===== config.mk =====
export PLATFORM = asap7
export DESIGN_NAME = ext_lane_stage
export DESIGN_NICKNAME = d
export VERILOG_FILES = /design/src/rtl/ext_lane_stage.sv
export SDC_FILE = /design/constraint.sdc
export NUM_CORES = 1
export LEC_CHECK = 0
export ABC_AREA = 1
export BUFFER_PORTS_ARGS = -buffer_cell BUFx4_ASAP7_75t_R
export CAP_MARGIN = 20
export CORE_AREA = 1 1 13.9 10.3
export CORNER = BC
export CTS_CLUSTER_DIAMETER = 40
export CTS_CLUSTER_SIZE = 14
export DETAILED_ROUTE_END_ITERATION = 16
export DIE_AREA = 0 0 14.9 11.3
export PLACE_DENSITY = 0.78
export SYNTH_ARGS = -nofsm -noshare
export SYNTH_HDL_FRONTEND = slang
export SYNTH_SLANG_ARGS = --single-unit

===== constraint.sdc =====
# times in ps, capacitances in fF
create_clock -name clk -period 350 [get_ports clk]
set_input_delay 70 -clock clk [delete_from_list [all_inputs] [get_ports clk]]
set_output_delay 70 -clock clk [all_outputs]
set_load 5 [all_outputs]

===== src/rtl/ext_lane_stage.sv =====
// Registered byte/half/word/immediate extension stage with a 2-entry skid buffer.
// Define EXT_MISALIGN_TRAP_EN to zero misaligned WORD/HALF results and flag out_err.
module ext_lane_stage #(
    parameter int DATA_W = 32,
    parameter int IMM_W  = 16,
    parameter int LANE_W = $clog2(DATA_W/8)
) (
    input  logic              clk,
    input  logic              rst,
    input  logic              in_valid,
    output logic              in_ready,
    input  logic [DATA_W-1:0] in_data,
    input  logic [LANE_W-1:0] in_off,
    input  logic [2:0]        in_mode,
    output logic              out_valid,
    input  logic              out_ready,
    output logic [DATA_W-1:0] out_data,
    output logic              out_err
);

    localparam logic [2:0] M_WORD   = 3'd0;
    localparam logic [2:0] M_BYTE_S = 3'd1;
    localparam logic [2:0] M_BYTE_U = 3'd2;
    localparam logic [2:0] M_HALF_S = 3'd3;
    localparam logic [2:0] M_HALF_U = 3'd4;
    localparam logic [2:0] M_IMM_S  = 3'd5;
    localparam logic [2:0] M_IMM_U  = 3'd6;
    localparam logic [2:0] M_IMM_HI = 3'd7;

    localparam logic [1:0] ST_EMPTY = 2'd0;
    localparam logic [1:0] ST_ONE   = 2'd1;
    localparam logic [1:0] ST_TWO   = 2'd2;

    logic [1:0]        r_state;
    logic [DATA_W-1:0] r_o_data;
    logic [DATA_W-1:0] r_s_data;

    logic [LANE_W-1:0] w_off_h;
    logic [7:0]        w_byte;
    logic [15:0]       w_half;
    logic [IMM_W-1:0]  w_imm;
    logic [DATA_W-1:0] w_imm_z;
    logic [DATA_W-1:0] w_res;
    logic [DATA_W-1:0] w_ext;

    logic       w_in_ready;
    logic       w_out_valid;
    logic       w_acc;
    logic       w_con;
    logic       w_ld_o;
    logic       w_ld_s;
    logic       w_mv;
    logic [1:0] w_state_nxt;

    // Halfword lane is always forced even, so an odd offset never reads past the word.
    assign w_off_h = {in_off[LANE_W-1:1], 1'b0};
    assign w_byte  = in_data[{in_off, 3'b000} +: 8];
    assign w_half  = in_data[{w_off_h, 3'b000} +: 16];
    assign w_imm   = in_data[IMM_W-1:0];
    assign w_imm_z = {{(DATA_W-IMM_W){1'b0}}, w_imm};

    always_comb begin
        w_res = in_data;
        unique case (in_mode)
            M_WORD:   w_res = in_data;
            M_BYTE_S: w_res = {{(DATA_W-8){w_byte[7]}}, w_byte};
            M_BYTE_U: w_res = {{(DATA_W-8){1'b0}}, w_byte};
            M_HALF_S: w_res = {{(DATA_W-16){w_half[15]}}, w_half};
            M_HALF_U: w_res = {{(DATA_W-16){1'b0}}, w_half};
            M_IMM_S:  w_res = {{(DATA_W-IMM_W){w_imm[IMM_W-1]}}, w_imm};
            M_IMM_U:  w_res = w_imm_z;
            M_IMM_HI: w_res = w_imm_z << (DATA_W/2);
            default:  w_res = in_data;
        endcase
    end

`ifdef EXT_MISALIGN_TRAP_EN
    logic w_mis;
    logic r_o_err;
    logic r_s_err;

    always_comb begin
        w_mis = 1'b0;
        unique case (in_mode)
            M_WORD:   w_mis = (in_off != '0);
            M_HALF_S: w_mis = in_off[0];
            M_HALF_U: w_mis = in_off[0];
            default:  w_mis = 1'b0;
        endcase
    end

    assign w_ext = w_mis ? '0 : w_res;
`else
    assign w_ext = w_res;
`endif

    // in_ready looks only at registered occupancy, never at out_ready.
    assign w_in_ready  = !rst && (r_state != ST_TWO);
    assign w_out_valid = (r_state != ST_EMPTY);
    assign w_acc       = in_valid && w_in_ready;
    assign w_con       = w_out_valid && out_ready;

    always_comb begin
        w_ld_o      = 1'b0;
        w_ld_s      = 1'b0;
        w_mv        = 1'b0;
        w_state_nxt = r_state;
        unique case (r_state)
            ST_EMPTY: begin
                if (w_acc) begin
                    w_ld_o      = 1'b1;
                    w_state_nxt = ST_ONE;
                end
            end
            ST_ONE: begin
                if (w_acc && w_con) begin
                    w_ld_o = 1'b1;
                end else if (w_acc) begin
                    w_ld_s      = 1'b1;
                    w_state_nxt = ST_TWO;
                end else if (w_con) begin
                    w_state_nxt = ST_EMPTY;
                end
            end
            ST_TWO: begin
                if (w_con) begin
                    w_mv        = 1'b1;
                    w_state_nxt = ST_ONE;
                end
            end
            default: w_state_nxt = ST_EMPTY;
        endcase
    end

    always_ff @(posedge clk) begin
        if (rst) begin
            r_state  <= ST_EMPTY;
            r_o_data <= '0;
            r_s_data <= '0;
        end else begin
            r_state <= w_state_nxt;
            if (w_ld_o) begin
                r_o_data <= w_ext;
            end else if (w_mv) begin
                r_o_data <= r_s_data;
            end
            if (w_ld_s) begin
                r_s_data <= w_ext;
            end
        end
    end

`ifdef EXT_MISALIGN_TRAP_EN
    always_ff @(posedge clk) begin
        if (rst) begin
            r_o_err <= 1'b0;
            r_s_err <= 1'b0;
        end else begin
            if (w_ld_o) begin
                r_o_err <= w_mis;
            end else if (w_mv) begin
                r_o_err <= r_s_err;
            end
            if (w_ld_s) begin
                r_s_err <= w_mis;
            end
        end
    end

    assign out_err = r_o_err;
`else
    assign out_err = 1'b0;
`endif

    assign in_ready  = w_in_ready;
    assign out_valid = w_out_valid;
    assign out_data  = r_o_data;

endmodule


Yosys cells after proc, flatten, opt, wreduce, memory -nomap -nowiden
Cells that the tools add are included.

cells by class
  $add $sub $neg = 0
  multipliers = 0
  div/mod/pow operators = 0
  order comparisons = 0
  eq/ne operators = 14
  shift-type cells = 2
  muxes and demuxes = 16
  bitwise gates (word level) = 0
  reduce and logical (&&, ||, !) cells = 10

operators with widths
  kind                                            count
  case mux 32 bit (8 select lines)                1
  2-to-1 mux 32 bit                               2
  indexed part select 32 x 6 -> 16 bit            1
  indexed part select 32 x 6 -> 8 bit             1
  == test 3 bit (second input constant)           4
  2-to-1 mux 2 bit                                5
  inequality test 2 bit (second input constant)   4
  == test 3 x 2 -> 1 bit (second input constant)  2
  2-to-1 mux 1 bit                                6
  case mux 2 bit (3 select lines)                 1
  logical AND 1 bit                               4
  AND reduction 4 bit                             1
  nonzero test 2 bit                              2
  == test 3 x 1 -> 1 bit (second input constant)  1
  zero test 3 bit                                 1
  inequality test 3 bit (second input constant)   1
  == test 2 x 1 -> 1 bit (second input constant)  1
  == test 2 bit (second input constant)           1
  zero test 2 bit                                 1
  case mux 1 bit (2 select lines)                 1
  zero test 1 bit                                 1

word-level totals
  flip-flop bits (word level) = 66
  latch bits = 0
  RAM bits = 0
  bits in read-only memories = 0
  input port bits = 41
  output and inout bits = 35
  word-level logic and storage cells = 45
  memories kept = 0

Logic depth before layout (Yosys ltp)
Gate-level depths: netlist of run 1.

  depth in word-level cells = 7
  gate-level depth with buffers = 11
  depth with buffers taken out = 10

Worst setup path before layout of run 1
No wires, ideal clock.

  kind = input-to-reg
  start point = input in_off[1]
  end point = register r_s_data[29]
  setup time = 15.1 ps
  data arrival time = 216.6 ps
  data required time = 334.9 ps
  path slack = 118.4 ps
  cell stages on the path = 9
  path buffers = 2
  cells stage by stage = BUFx6f > INVx8 > AOI21x1 > NAND2x1 > AOI21x1 > NOR3x2 > BUFx6f > AOI21x1 > OA21x2

on the way
  longest elaborated chain between the ends = 2
  elaborated cells between the ends (all ways) = 3
  those cells by class = shift: 2; mux: 1

RTL lines
  item                                                                                         RTL line  RTL
  start, declared                                                                              13        input logic [LANE_W-1:0] in_off,
  indexed part select 32 x 6 -> 16 bit or indexed part select 32 x 6 -> 8 bit (tied branches)  58, 57
  case mux 32 bit (8 select lines) (*)                                                         64        unique case (in_mode)
  end signal, assigned                                                                         148       r_s_data <= w_ext;
  end, declared                                                                                36        logic [DATA_W-1:0] r_s_data;

Every way passes the cells marked *; elsewhere a longest branch is shown, timed or not.
A chain may end at the register's enable or synchronous reset.

Final worst setup path of run 1
  start point = register r_state[0]
  end point = register r_o_data[7], in the netlist out_data[7]

on the way
  longest elaborated chain between the ends = 7
  elaborated cells between the ends (all ways) = 16
  those cells by class = eq/ne: 3; mux: 6; reduce/logical: 7

RTL lines
  item                                                     RTL line  RTL
  start, declared                                          34        logic [1:0] r_state;
  start signal, assigned                                   141       r_state <= w_state_nxt;
  inequality test 2 bit                                    98        assign w_in_ready = !rst && (r_state != ST_TWO);
  logical AND 1 bit                                        98
  logical AND 1 bit                                        100       assign w_acc = in_valid && w_in_ready;
  logical AND 1 bit                                        116       if (w_acc && w_con) begin
  2-to-1 mux 1 bit                                         116
  case mux 1 bit (2 select lines)                          108       unique case (r_state)
  2-to-1 mux 32 bit or nonzero test 2 bit (tied branches)  n/a
  end signal, assigned                                     143       r_o_data <= w_ext;
  end signal, assigned                                     145       r_o_data <= r_s_data;
  end, declared                                            35        logic [DATA_W-1:0] r_o_data;

Parallel ways exist; a longest one is shown, timed or not.

==> results by group, run 1 <==
Layout
  – Commonest non-fill, non-tap cells in the layout: AOI21x1 (98), BUFx4 (83), DFFHQNx1 (66)
  – Register Area: slightly below 20 sq um
  – Number of diodes: 0
  – Area of the multi-input gates: roughly 37 sq um
  – Filler cell count: 646
  – Most common cell after layout, fill and taps aside: AOI21x1
  – Share of layout cells above drive strength 1: between 20% and 30%
  – Layout area overhead: 13.63%
  – # nets final: 626

Floorplan
  – Core area: 118.0 sq um
  – Die Height: around 11 um
  – I/O Pins: 76
  – Die area: 168.4 sq um
  – Initial core utilization: 53.23%
  – Die X: 14.90 um
  – Rows: 34

CTS
  – Clk root buf: BUFx4
  – H-Tree Level Count: 3
  – Clock Latency Late Sink: 47 ps
  – Clk slew on worst S/H paths: around 17 ps
  – Clock Path Buffers: 2
  – TritonCTS clock tree: built
  – Setup bufs post-CTS: 0
  – Total CTS buffers: 9
  – Clock Sinks: 66
  – CTS Hold Bufs: 0
  – CTS-repair resized insts: 0

Placement
  – Hpwl dp: around 950 um
  – Final GP Congestion: 0.6559
  – # port buffers: 74
  – Post-Place Setup Slack: roughly 71 ps

Routing
  – Residual DRC: 0
  – M3 wire length: roughly 610 um
  – WL M2: 514 um
  – Drt total wl: 1310 um
  – Number of DRC markers in iteration 0: 104
  – Via count: between 4k and 5k
  – Wire per inst: ~2.0 um
  – M4 wire length: 132 um
  – 1st-pass router iterations: 4
  – Via density: between 7 and 8
  – Final ANT Viol Nets: 0

Setup path
  – Worst setup SP type: flip-flop
  – Reg2Reg Depth: 10
  – Crit path capture type: flip-flop
  – WP data arrival: about 300 ps
  – Worst path required time: approximately 390 ps
  – Crit-path max FO: 34
  – Crit. Startpoint: r_state[0]
  – Critical path type: reg2reg
  – R2R Path Start: r_state[0]
  – Reg2reg setup slack: between 90 and 100 ps

Global route
  – GRT Overall Usage: 9.921%
  – Gr ovfl total: 0
  – Vias in the first global route: roughly 4.5k
  – Pin count of the biggest net entering global routing: 67
  – First-pass GRT wire length: 2143 um

STA
  – Post-route setup slack: between 90 and 100 ps
  – Clock Skew: between 2 and 3 ps
  – Final period util: roughly three quarters
  – Pins Over Slew Limit: 0
  – FMAX: roughly 3900 MHz
  – Least-Margin Pin Slew: 159.5 ps
  – Final hold violations: 0
  – Final setup fails: 0
  – Slew headroom: between 50% and 60%
  – Fin Setup TNS: 0 ps
  – Post-layout min period: around 260 ps
  – RSZ-0062 raised after global routing: false

Min path
  – Hold Crit Class: reg2reg
  – WHS Path Cells: 2
  – Min-delay src: out_data[0]

Power and ir drop
  – Clock power frac: 29.2%
  – Power density over the cells: between 10,000 and 15,000 nW/um^2
  – Net Switching: 0.0002387 W
  – Sequential Power Share: between 40% and 50%
  – Sw frac: about a third
  – P_int: about 0.0005 W
  – Peak VDD IR: ~3.1 mV
  – Leak: around 43 nW
  – Gate power share: ~28%

Logic synthesis
  – Synth Warn #: 1
  – Syn_area_per_cell: 0.1178 sq um
  – Distinct cells, synth: 27
  – Synthesized area: ~63 sq um
  – Syn_nets: roughly 570
  – Mapped Cells: between 500 and 600
  – Synth Register Bits: 66
  – Seq/Total Area, Yosys: between 30% and 40%

Run status
  – Status: completed

Flow run
  – Max cap viols: 0
-- worst max-delay path: stages, from the launching register on --
cell and delay, ps:
DFFHQNx1 49, INVx2 12, NOR2x2 13, NOR2x2 12, NAND2x2 15, NOR2x2 11, INVx1 9, AND2x4 31
INVx2 48, OA21x2 28, AOI21x1 9
-- final cells by class --
type                       count  area share [%]
clock buffer                  13           2.043
clock inverter                 3          0.3474
inverter                      66           4.271
multi-input combinational    364           52.49
sequential                    66           26.97
tap                           68           2.779
tie                            1         0.06130
timing repair buffer          77           11.03
-- cells in the mapped netlist --
cell type	instances	area [sq um]
BUFx6f	3	0.4374
NAND2x1	55	4.811
AO21x1	59	5.161
NOR3x2	1	0.2916
INVx1	61	2.668
DFFHQNx1	66	19.25
INVx8	1	0.1458
NOR2x2	3	0.4374
OR2x2	1	0.08748
BUFx2	24	1.750
AND2x4	1	0.1458
BUFx3	6	0.5249
NAND3x1	2	0.3208
AND3x1	1	0.08748
OR3x1	1	0.08748
OA21x2	54	5.511
BUFx4f	3	0.3499
NOR3x1	1	0.1604
INVx2	4	0.2333
AOI22x1	1	0.1458
TIELOx1	1	0.04374
NOR2x1	44	3.849
OAI21x1	23	2.683
NAND2x2	3	0.4374
AOI21x1	98	11.43
AND2x2	10	0.8748
OAI22x1	6	0.8748
-- kinds of logic after synthesis --
group                  count (synthesis)  synth area share [%]
AOI/OAI and AO/OA                    241                 41.10
and+or+nand+nor                      123                 18.46
buffers and inverters                102                 9.728
DFF                                   66                 30.65
other                                  1               0.06965
-- per-stage QoR --
step                cell area, sq um  hold slack [ps]  util, %  cells  power (W)
finish                         71.35            45.42    60.48    658  0.0007254
global route                   71.35            46.02    60.48    658  0.0007451
CTS                            71.35            45.46    60.48    658  0.0007279
detailed placement             69.65            44.99    59.03    642  0.0005236
global placement               69.65            44.84    59.03    642  0.0005221
floorplan                      62.80            43.78        -    533  0.0004753
-- power groups by stage --
stage          registers (W)  logic [W]  clock network, W
2_1_floorplan       0.000317   0.000158                 0
3_3_place_gp        0.000318   0.000204                 0
3_5_place_dp        0.000318   0.000206                 0
4_1_cts             0.000308   0.000206          0.000214
5_1_grt             0.000308   0.000215          0.000222
6_report            0.000308   0.000206          0.000212
-- flip-flops by register name, indices dropped and copies added (netlist names) --
register / count
out_data: 32
r_state: 2
r_s_data: 32
-- routing by layer --
layer	vias to the layer above	part of all wire (%)	track usage (%)
M1	1855	-	-
M2	2458	39	22.58
M6	0	0	0
M4	60	10	3.417
M3	270	47	19.33
M5	0	3.7	3.082
M7	-	0	0
-- worst paths after layout --
| path | to |
|---|---|
| setup / recovery | out_data[7] |
| hold reg to reg | out_data[0] |
| hold / removal | out_data[0] |
| setup reg to reg | out_data[7] |
No activity file was read; power rests on OpenSTA's default activity.
==> run 2, diff against run 1 <==
==> constraint.sdc (replaced) <==
# times in ps, capacitances in fF
create_clock -name clk -period 250 [get_ports clk]
set_input_delay 50 -clock clk [delete_from_list [all_inputs] [get_ports clk]]
set_output_delay 50 -clock clk [all_outputs]
set_load 5 [all_outputs]
==> run 2 against run 1 <==
  * Hold slack worse by 14 ps
  * Worst setup slack lost 82 ps
  * Core utilization increased by 0.80 points
  * Power grew 45%
  * Global-route usage down 0.27 points
  * Sequential share of layout area is 0.35 points lower
  * Register-to-register slack got worse by 82 ps
  * Routed wire length fell by 1.8%
  * Combinational power grew 41%
  * First-iteration DRC count down 33%
  * Via count increased by 1.0%
  * Critical endpoint is now out_data[31]
  * Largest cell class unchanged
==> results by group, run 2 (synthesized netlist as in run 1, its figures left out) <==
Setup path
  – CP cell instances: INVx2 -> NOR2x2 -> NOR2x2 -> NAND2x2 -> NOR2x2 -> INVx1 -> AND2x4 -> INVx2 -> OA21x2 -> AOI21x1
  – Reg2reg setup slack: 9 ps (-82 ps)
  – Crit path capture type: flip-flop
  – Critical-path top delay cell: DFFHQNx1
  – WP data arrival: 278 ps (-19 ps)
  – Crit path top cell by count: NOR2x2
  – R2R Path Start: r_state[0]
  – Reg2Reg Depth: 10 (unchanged)
  – Critical R2R Capture: out_data[31]
  – Worst path required time: 287 ps (-101 ps)
  – Worst path top cell family by delay: simple AND/OR/NAND/NOR gates
  – Worst setup SP type: flip-flop
  – Critical path type: reg2reg
  – Crit-path max FO: 32 (-5.9%)
  – Sum of buffers and inverters on the critical path: 3 (unchanged)
  – Worst path max stage delay: 49 ps (about the same)

Power and ir drop
  – Net Switching: 0.0003233 W (+35%)
  – Clock power frac: 31.5% (+2.3 points)
  – Power density over the cells: 14,560 nW/um^2 (+43%)
  – Gate power share: 27.5% (-0.9 points)
  – P_int: 0.0007294 W (+50%)
  – Sequential Power Share: 41.0% (-1.4 points)
  – Leak: 43.87 nW (+2.9%)
  – Peak VDD IR: 3.363 mV (+6.8%)
  – Sw frac: 30.71% (-2.2 points)

Routing
  – Via count: 4,691 (+1.0%)
  – Drt total wl: 1287 um (-1.8%)
  – Wire per inst: 1.938 um (-2.6%)
  – M4 wire length: 127 um (-3.8%)
  – Residual DRC: 0 (unchanged)
  – Final ANT Viol Nets: 0 (unchanged)
  – Via density: 7.065 (+0.12%)
  – Number of DRC markers in iteration 0: 70 (-33%)
  – WL M2: 507 um (-1.4%)
  – 1st-pass router iterations: 3 (-1)
  – M3 wire length: 601 um (-2.0%)

STA
  – Pins Over Slew Limit: 0 (unchanged)
  – Least-Margin Pin Slew: 151.6 ps (-7.893 ps)
  – Final period util: 96.20% (+22 points)
  – Final hold violations: 0 (unchanged)
  – Clock Skew: 2.241 ps (-0.3831 ps)
  – RSZ-0062 raised after global routing: false
  – Slew headroom: 52.64% (+2.5 points)
  – Final setup fails: 0 (unchanged)
  – Post-layout min period: 240.5 ps (-18.17 ps)
  – Fin Setup TNS: 0 ps (unchanged)
  – Post-route setup slack: 9.496 ps (-81.83 ps)
  – FMAX: 4158 MHz (+7.6%)

Layout
  – Finished Layout Cells: 664 (+0.91%)
  – Number of diodes: 0 (unchanged)
  – Layout area overhead: 15.14%
  – Commonest non-fill, non-tap cells in the layout: AOI21x1 (98), BUFx4 (83), DFFHQNx1 (66)
  – Share of layout cells above drive strength 1: 29.87% (+0.71 points)
  – Filler cell count: 661 (+2.3%)
  – Area of the multi-input gates: 37.46 sq um (unchanged)
  – Most common cell after layout, fill and taps aside: AOI21x1
  – # nets final: 633 (+1.1%)
  – Register Area: 19.25 sq um (unchanged)

Min path
  – Hold Crit Class: in2reg
  – Endpoint, Worst Hold: r_state[0]
  – Min-delay src: in_valid
  – WHS Path Cells: 4 (+2)

CTS
  – H-Tree Level Count: 3 (unchanged)
  – CTS Hold Bufs: 0 (unchanged)
  – Total CTS buffers: 9 (unchanged)
  – Clk root buf: BUFx4
  – Clock Latency Late Sink: 46 ps (about the same)
  – Clock Path Buffers: 2 (unchanged)
  – TritonCTS clock tree: built
  – CTS-repair resized insts: 0 (unchanged)
  – Setup bufs post-CTS: 0 (unchanged)
  – Clock Sinks: 66 (unchanged)
  – Clk slew on worst S/H paths: 16 ps (about the same)

Global route
  – Gr ovfl total: 0 (unchanged)
  – Vias in the first global route: 4,508 (-0.46%)
  – First-pass GRT wire length: 2097 um (-2.1%)
  – Pin count of the biggest net entering global routing: 67 (unchanged)
  – GRT Overall Usage: 9.655% (-0.27 points)
  – M2 GRT Util: 22.33% (-0.25 points)
  – M4 GRT Util: 3.185% (-0.23 points)
  – Most crowded layer after global routing: M2
  – M3 Track Usage GR: 18.82% (-0.51 points)

Floorplan
  – Rows: 34 (unchanged)
  – Die X: 14.90 um (unchanged)
  – I/O Pins: 76 (unchanged)
  – Die area: 168.4 sq um (unchanged)
  – Initial core utilization: 53.23% (unchanged)
  – Core area: 118.0 sq um (unchanged)
  – Die Height: 11.30 um (unchanged)

Placement
  – Final GP Congestion: 0.6214 (-5.3%)
  – # port buffers: 74 (unchanged)
  – Dpl cells: 649 (+1.1%)
  – Hpwl dp: 957.3 um (+0.91%)
  – Post-Place Setup Slack: 9.012 ps (-61.50 ps)

Flow run
  – Max cap viols: 0 (unchanged)

Run status
  – Status: completed
run 2: stage by stage:
| stage | utilization [%] | hold slack (ps) | area [sq um] | power, W |
|---|---|---|---|---|
| 3_5_place_dp | 59.65 | 44.85 | 70.38 | 0.0007348 |
| 5_1_grt | 61.28 | 30.00 | 72.30 | 0.001079 |
| 3_3_place_gp | 59.65 | 44.84 | 70.38 | 0.0007329 |
| 4_1_cts | 61.28 | 31.16 | 72.30 | 0.001055 |
| 6_report | 61.28 | 31.52 | 72.30 | 0.001053 |
| 2_1_floorplan | - | 43.78 | 62.80 | 0.0006654 |
run 2: cell type report:
type                            instances  share of cell area (%)
Tie cell                                1                 0.06050
Inverter                               66                   4.215
Multi-Input combinational cell        364                   51.80
Clock buffer                           15                   2.662
Timing Repair Buffer                   84                   11.90
Tap cell                               68                   2.742
Sequential cell                        66                   26.62
run 2: power by group through the flow:
stage / registers (W) / clock network [W] / logic, W
global placement: 0.000445 / 0 / 0.000288
floorplan: 0.000444 / 0 / 0.000222
detailed placement: 0.000445 / 0 / 0.000290
global route: 0.000432 / 0.000346 / 0.000301
CTS: 0.000432 / 0.000333 / 0.000290
finish: 0.000431 / 0.000332 / 0.000290
run 2: worst max-delay path by stage:
stage | startpoint | to | slack [ps] | cells past startpoint
after floorplan | r_state[0] | r_s_data[23] | 38 | 10
after global placement | in_mode[0] | r_s_data[29] | 13 | 7
after CTS | r_state[0] | out_data[15] | 13 | 10
final | r_state[0] | out_data[31] | 9 | 10
after global routing | r_state[0] | out_data[15] | 3 | 10
after detailed placement | in_mode[0] | r_s_data[29] | 9 | 7
run 2: tightest hold or removal path, delay by kind of cell:
family                 cells  cell delay [ps]
and+or+nand+nor            2               17
buffers and inverters      1               15
AOI/OAI and AO/OA          1                7
run 2: per-layer routing:
metal  share of wire [%]  up-vias
M6                     0        0
M5                   4.0        0
M3                    47      250
M4                   9.9       53
M7                     0        -
M2                    39     2520
M1                     -     1868
==> run 3, diff against run 2 <==
--- a/config.mk
+++ b/config.mk
@@ -5,7 +5,6 @@
 export SDC_FILE = /design/constraint.sdc
 export NUM_CORES = 1
 export LEC_CHECK = 0
-export ABC_AREA = 1
 export BUFFER_PORTS_ARGS = -buffer_cell BUFx4_ASAP7_75t_R
 export CAP_MARGIN = 20
 export CORE_AREA = 1 1 13.9 10.3
==> run 3 against run 2 <==
  * Sequential cell count is the same
  * Routed wire length grew 9.5%
  * Worst setup slack improved by 27 ps
  * Sequential power shrank 0.9%
  * Global-route usage rose by 0.64 points
  * Clock power grew 13%
  * Combinational power shrank 16%
  * Cell area decreased by 0.20%
  * Power is 0.80% lower
  * Hold slack worse by 9.3 ps
  * Clock skew up 0.64 ps
  * Critical path depth down 4
==> results by group, run 3 <==
Routing
  – Drt total wl: 1409 um (+9.5%)
  – Final ANT Viol Nets: 0 (unchanged)
  – 1st-pass router iterations: 5 (+2)
  – Wire per inst: 2.174 um (+12%)
  – Number of DRC markers in iteration 0: 186 (+170%)
  – Via count: 5,192 (+11%)
  – Residual DRC: 0 (unchanged)
  – Via density: 8.012 (+13%)

Logic synthesis
  – Area fraction in compound gates after synthesis: 35.93% (-5.2 points)
  – Seq/Total Area, Yosys: 30.78% (+0.13 points)
  – Xor/xnor share of the synthesized area: 0.5363% (+0.54 points)
  – Syn_area_per_cell: 0.1205 sq um (+2.3%)
  – Largest family of logic cells by synthesized area: compound AO/OA/AOI/OAI gates
  – Most frequent cells after synthesis: DFFHQNx1 (66), INVx1 (66), OR3x1 (38)
  – Synthesized area: 62.53 sq um (-0.42%)
  – Synth Register Bits: 66 (unchanged)
  – Distinct cells, synth: 39 (+44%)
  – Synth Warn #: 1 (unchanged)
  – Synth Flop Type: DFFHQNx1
  – Mapped Cells: 519 (-2.6%)
  – Adder-Cell Fraction of Synth Area: 0.2098% (+0.21 points)
  – Top area cells in the synthesized netlist: DFFHQNx1 (31%), AO221x1 (7.0%), OA211x2 (6.5%), AOI21x1 (5.8%), OR3x1 (5.3%)
  – Asr flop ratio synth: 0% (unchanged)
  – Syn_nets: 560 (-2.4%)
  – Area share of the largest cell type after synthesis: 30.78% (+0.13 points)
  – Simple-gate area share of the yosys netlist: 21.80% (+3.3 points)
  – Synth area leader: DFFHQNx1

Layout
  – Most common cell after layout, fill and taps aside: BUFx4
  – Number of diodes: 0 (unchanged)
  – # nets final: 616 (-2.7%)
  – Final instance area: 72.16 sq um (-0.20%)
  – Share of layout cells above drive strength 1: 41.38% (+12 points)
  – Filler cell count: 634 (-4.1%)
  – Layout area overhead: 15.39%
  – Commonest non-fill, non-tap cells in the layout: BUFx4 (83), INVx1 (66), DFFHQNx1 (66)

CTS
  – Clk slew on worst S/H paths: 19 ps (+2 ps)
  – CTS-repair resized insts: 0 (unchanged)
  – H-Tree Level Count: 3 (unchanged)
  – Total CTS buffers: 9 (unchanged)
  – CTS Hold Bufs: 0 (unchanged)
  – Clock Latency Late Sink: 47 ps (about the same)
  – Setup bufs post-CTS: 0 (unchanged)
  – Clk root buf: BUFx4
  – Clock Sinks: 66 (unchanged)
  – Clock Path Buffers: 2 (unchanged)
  – TritonCTS clock tree: built

Setup path
  – Critical-path top delay cell: DFFHQNx1
  – CP cell instances: NAND2x1 -> OR3x1 -> NAND2x2 -> BUFx3 -> OA211x2 -> AO32x1
  – Crit path capture type: flip-flop
  – Worst setup SP type: flip-flop
  – Worst path max stage delay: 58 ps (+9 ps)
  – Crit-path max FO: 23 (-28%)
  – WP data arrival: 259 ps (-19 ps)
  – Critical path type: reg2reg
  – Worst path required time: 295 ps (+8 ps)

Global route
  – Most crowded layer after global routing: M2
  – GRT Overall Usage: 10.29% (+0.64 points)
  – M3 Track Usage GR: 19.33% (+0.51 points)
  – M2 GRT Util: 24.83% (+2.5 points)
  – Pin count of the biggest net entering global routing: 36 (-46%)
  – First-pass GRT wire length: 2233 um (+6.5%)
  – M4 GRT Util: 3.533% (+0.35 points)
  – Gr ovfl total: 0 (unchanged)
  – Vias in the first global route: 4,638 (+2.9%)

STA
  – Post-layout min period: 213.4 ps (-27.08 ps)
  – Slew headroom: 64.46% (+12 points)
  – Final period util: 85.37% (-11 points)
  – FMAX: 4686 MHz (+13%)
  – RSZ-0062 raised after global routing: false
  – Least-Margin Pin Slew: 113.7 ps (-37.84 ps)
  – Pins Over Slew Limit: 0 (unchanged)
  – Final setup fails: 0 (unchanged)
  – Final hold violations: 0 (unchanged)
  – Clock Skew: 2.880 ps (+0.6393 ps)
  – Fin Setup TNS: 0 ps (unchanged)

Floorplan
  – I/O Pins: 76 (unchanged)
  – Rows: 34 (unchanged)
  – Die Height: 11.30 um (unchanged)
  – Die area: 168.4 sq um (unchanged)
  – Core area: 118.0 sq um (unchanged)
  – Die X: 14.90 um (unchanged)
  – Initial core utilization: 53.00% (-0.22 points)

Power and ir drop
  – Gate power share: 23.3% (-4.2 points)
  – Sequential Power Share: 40.9% (about the same)
  – Leak: 47.85 nW (+9.1%)
  – Power density over the cells: 14,470 nW/um^2 (-0.60%)
  – Sw frac: 29.00% (-1.7 points)
  – Clock power frac: 35.8% (+4.3 points)
  – Peak VDD IR: 3.457 mV (+2.8%)
  – Net Switching: 0.0003028 W (-6.3%)
  – P_int: 0.0007414 W (+1.7%)

Placement
  – Final GP Congestion: 0.5951 (-4.2%)
  – Hpwl dp: 1036 um (+8.2%)
  – # port buffers: 74 (unchanged)
  – Placed cell areas: 69.93 sq um (-0.64%)

Min path
  – Hold Crit Class: in2reg

Flow run
  – Max cap viols: 0 (unchanged)

Run status
  – Status: completed
[run 3: metal layers]
layer | wire length (um) | share of wire (%)
M2 | 519 | 37
M3 | 642 | 46
M4 | 202 | 14
M5 | 45 | 3.2
M6 | 0 | 0
M7 | 0 | 0
[run 3: path summary, 6_finish.rpt]
kind / from / end / slack, ps / cells after the start
setup / recovery: r_state[1] / out_data[31] / 37 / 6
hold / removal: out_ready / r_state[1] / 22 / 3
setup reg to reg: r_state[1] / out_data[31] / 37 / 6
hold reg to reg: r_s_data[13] / r_s_data[13] / 43 / 2
[run 3: per-stage QoR]
stage | power, W | utilization [%] | worst slack (ps) | hold slack [ps] | std cells
after floorplan | 0.0006243 | - | 47.27 | 41.36 | 519
after global placement | 0.0006823 | 59.27 | 8.450 | 42.08 | 632
after detailed placement | 0.0006842 | 59.27 | 4.893 | 42.44 | 632
after CTS | 0.001045 | 61.16 | 37.63 | 21.78 | 648
after global routing | 0.001065 | 61.16 | 30.36 | 20.37 | 648
final | 0.001044 | 61.16 | 36.58 | 22.27 | 648
[run 3: area by class of cell]
type | instances | area (sq um) | area share, %
Sequential cell | 66 | 19.25 | 26.67
Clock buffer | 13 | 1.939 | 2.687
Multi-Input combinational cell | 339 | 36.57 | 50.68
Inverter | 68 | 3.018 | 4.183
Tap cell | 68 | 1.983 | 2.748
Timing Repair Buffer | 90 | 9.069 | 12.57
Tie cell | 1 | 0.04374 | 0.06062
Clock inverter | 3 | 0.2916 | 0.4041
[run 3: power groups by stage]
stage,Combinational [W],Sequential [W],Clock (W)
2_1_floorplan,0.000184,0.000440,0
3_3_place_gp,0.000241,0.000442,0
3_5_place_dp,0.000242,0.000442,0
4_1_cts,0.000243,0.000427,0.000375
5_1_grt,0.000252,0.000427,0.000386
6_report,0.000244,0.000427,0.000374
[run 3: cell families (layout without fill, tap and decap cells)]
family / count (synthesis) / count (layout)
xor gates and xnor gates: 2 / 2
DFF: 66 / 66
buffers and inverters: 113 / 174
and+or+nand+nor: 148 / 148
adders and majority gates: 1 / 1
other: 1 / 1
AOI/OAI and AO/OA: 188 / 188
[run 3: critical path: cells and delay by family, from the launching register on]
| kind | cells | cell delay [ps] |
|---|---|---|
| buf+inv | 1 | 27 |
| flops | 1 | 58 |
| simple gates | 3 | 62 |
| compound gates | 2 | 58 |
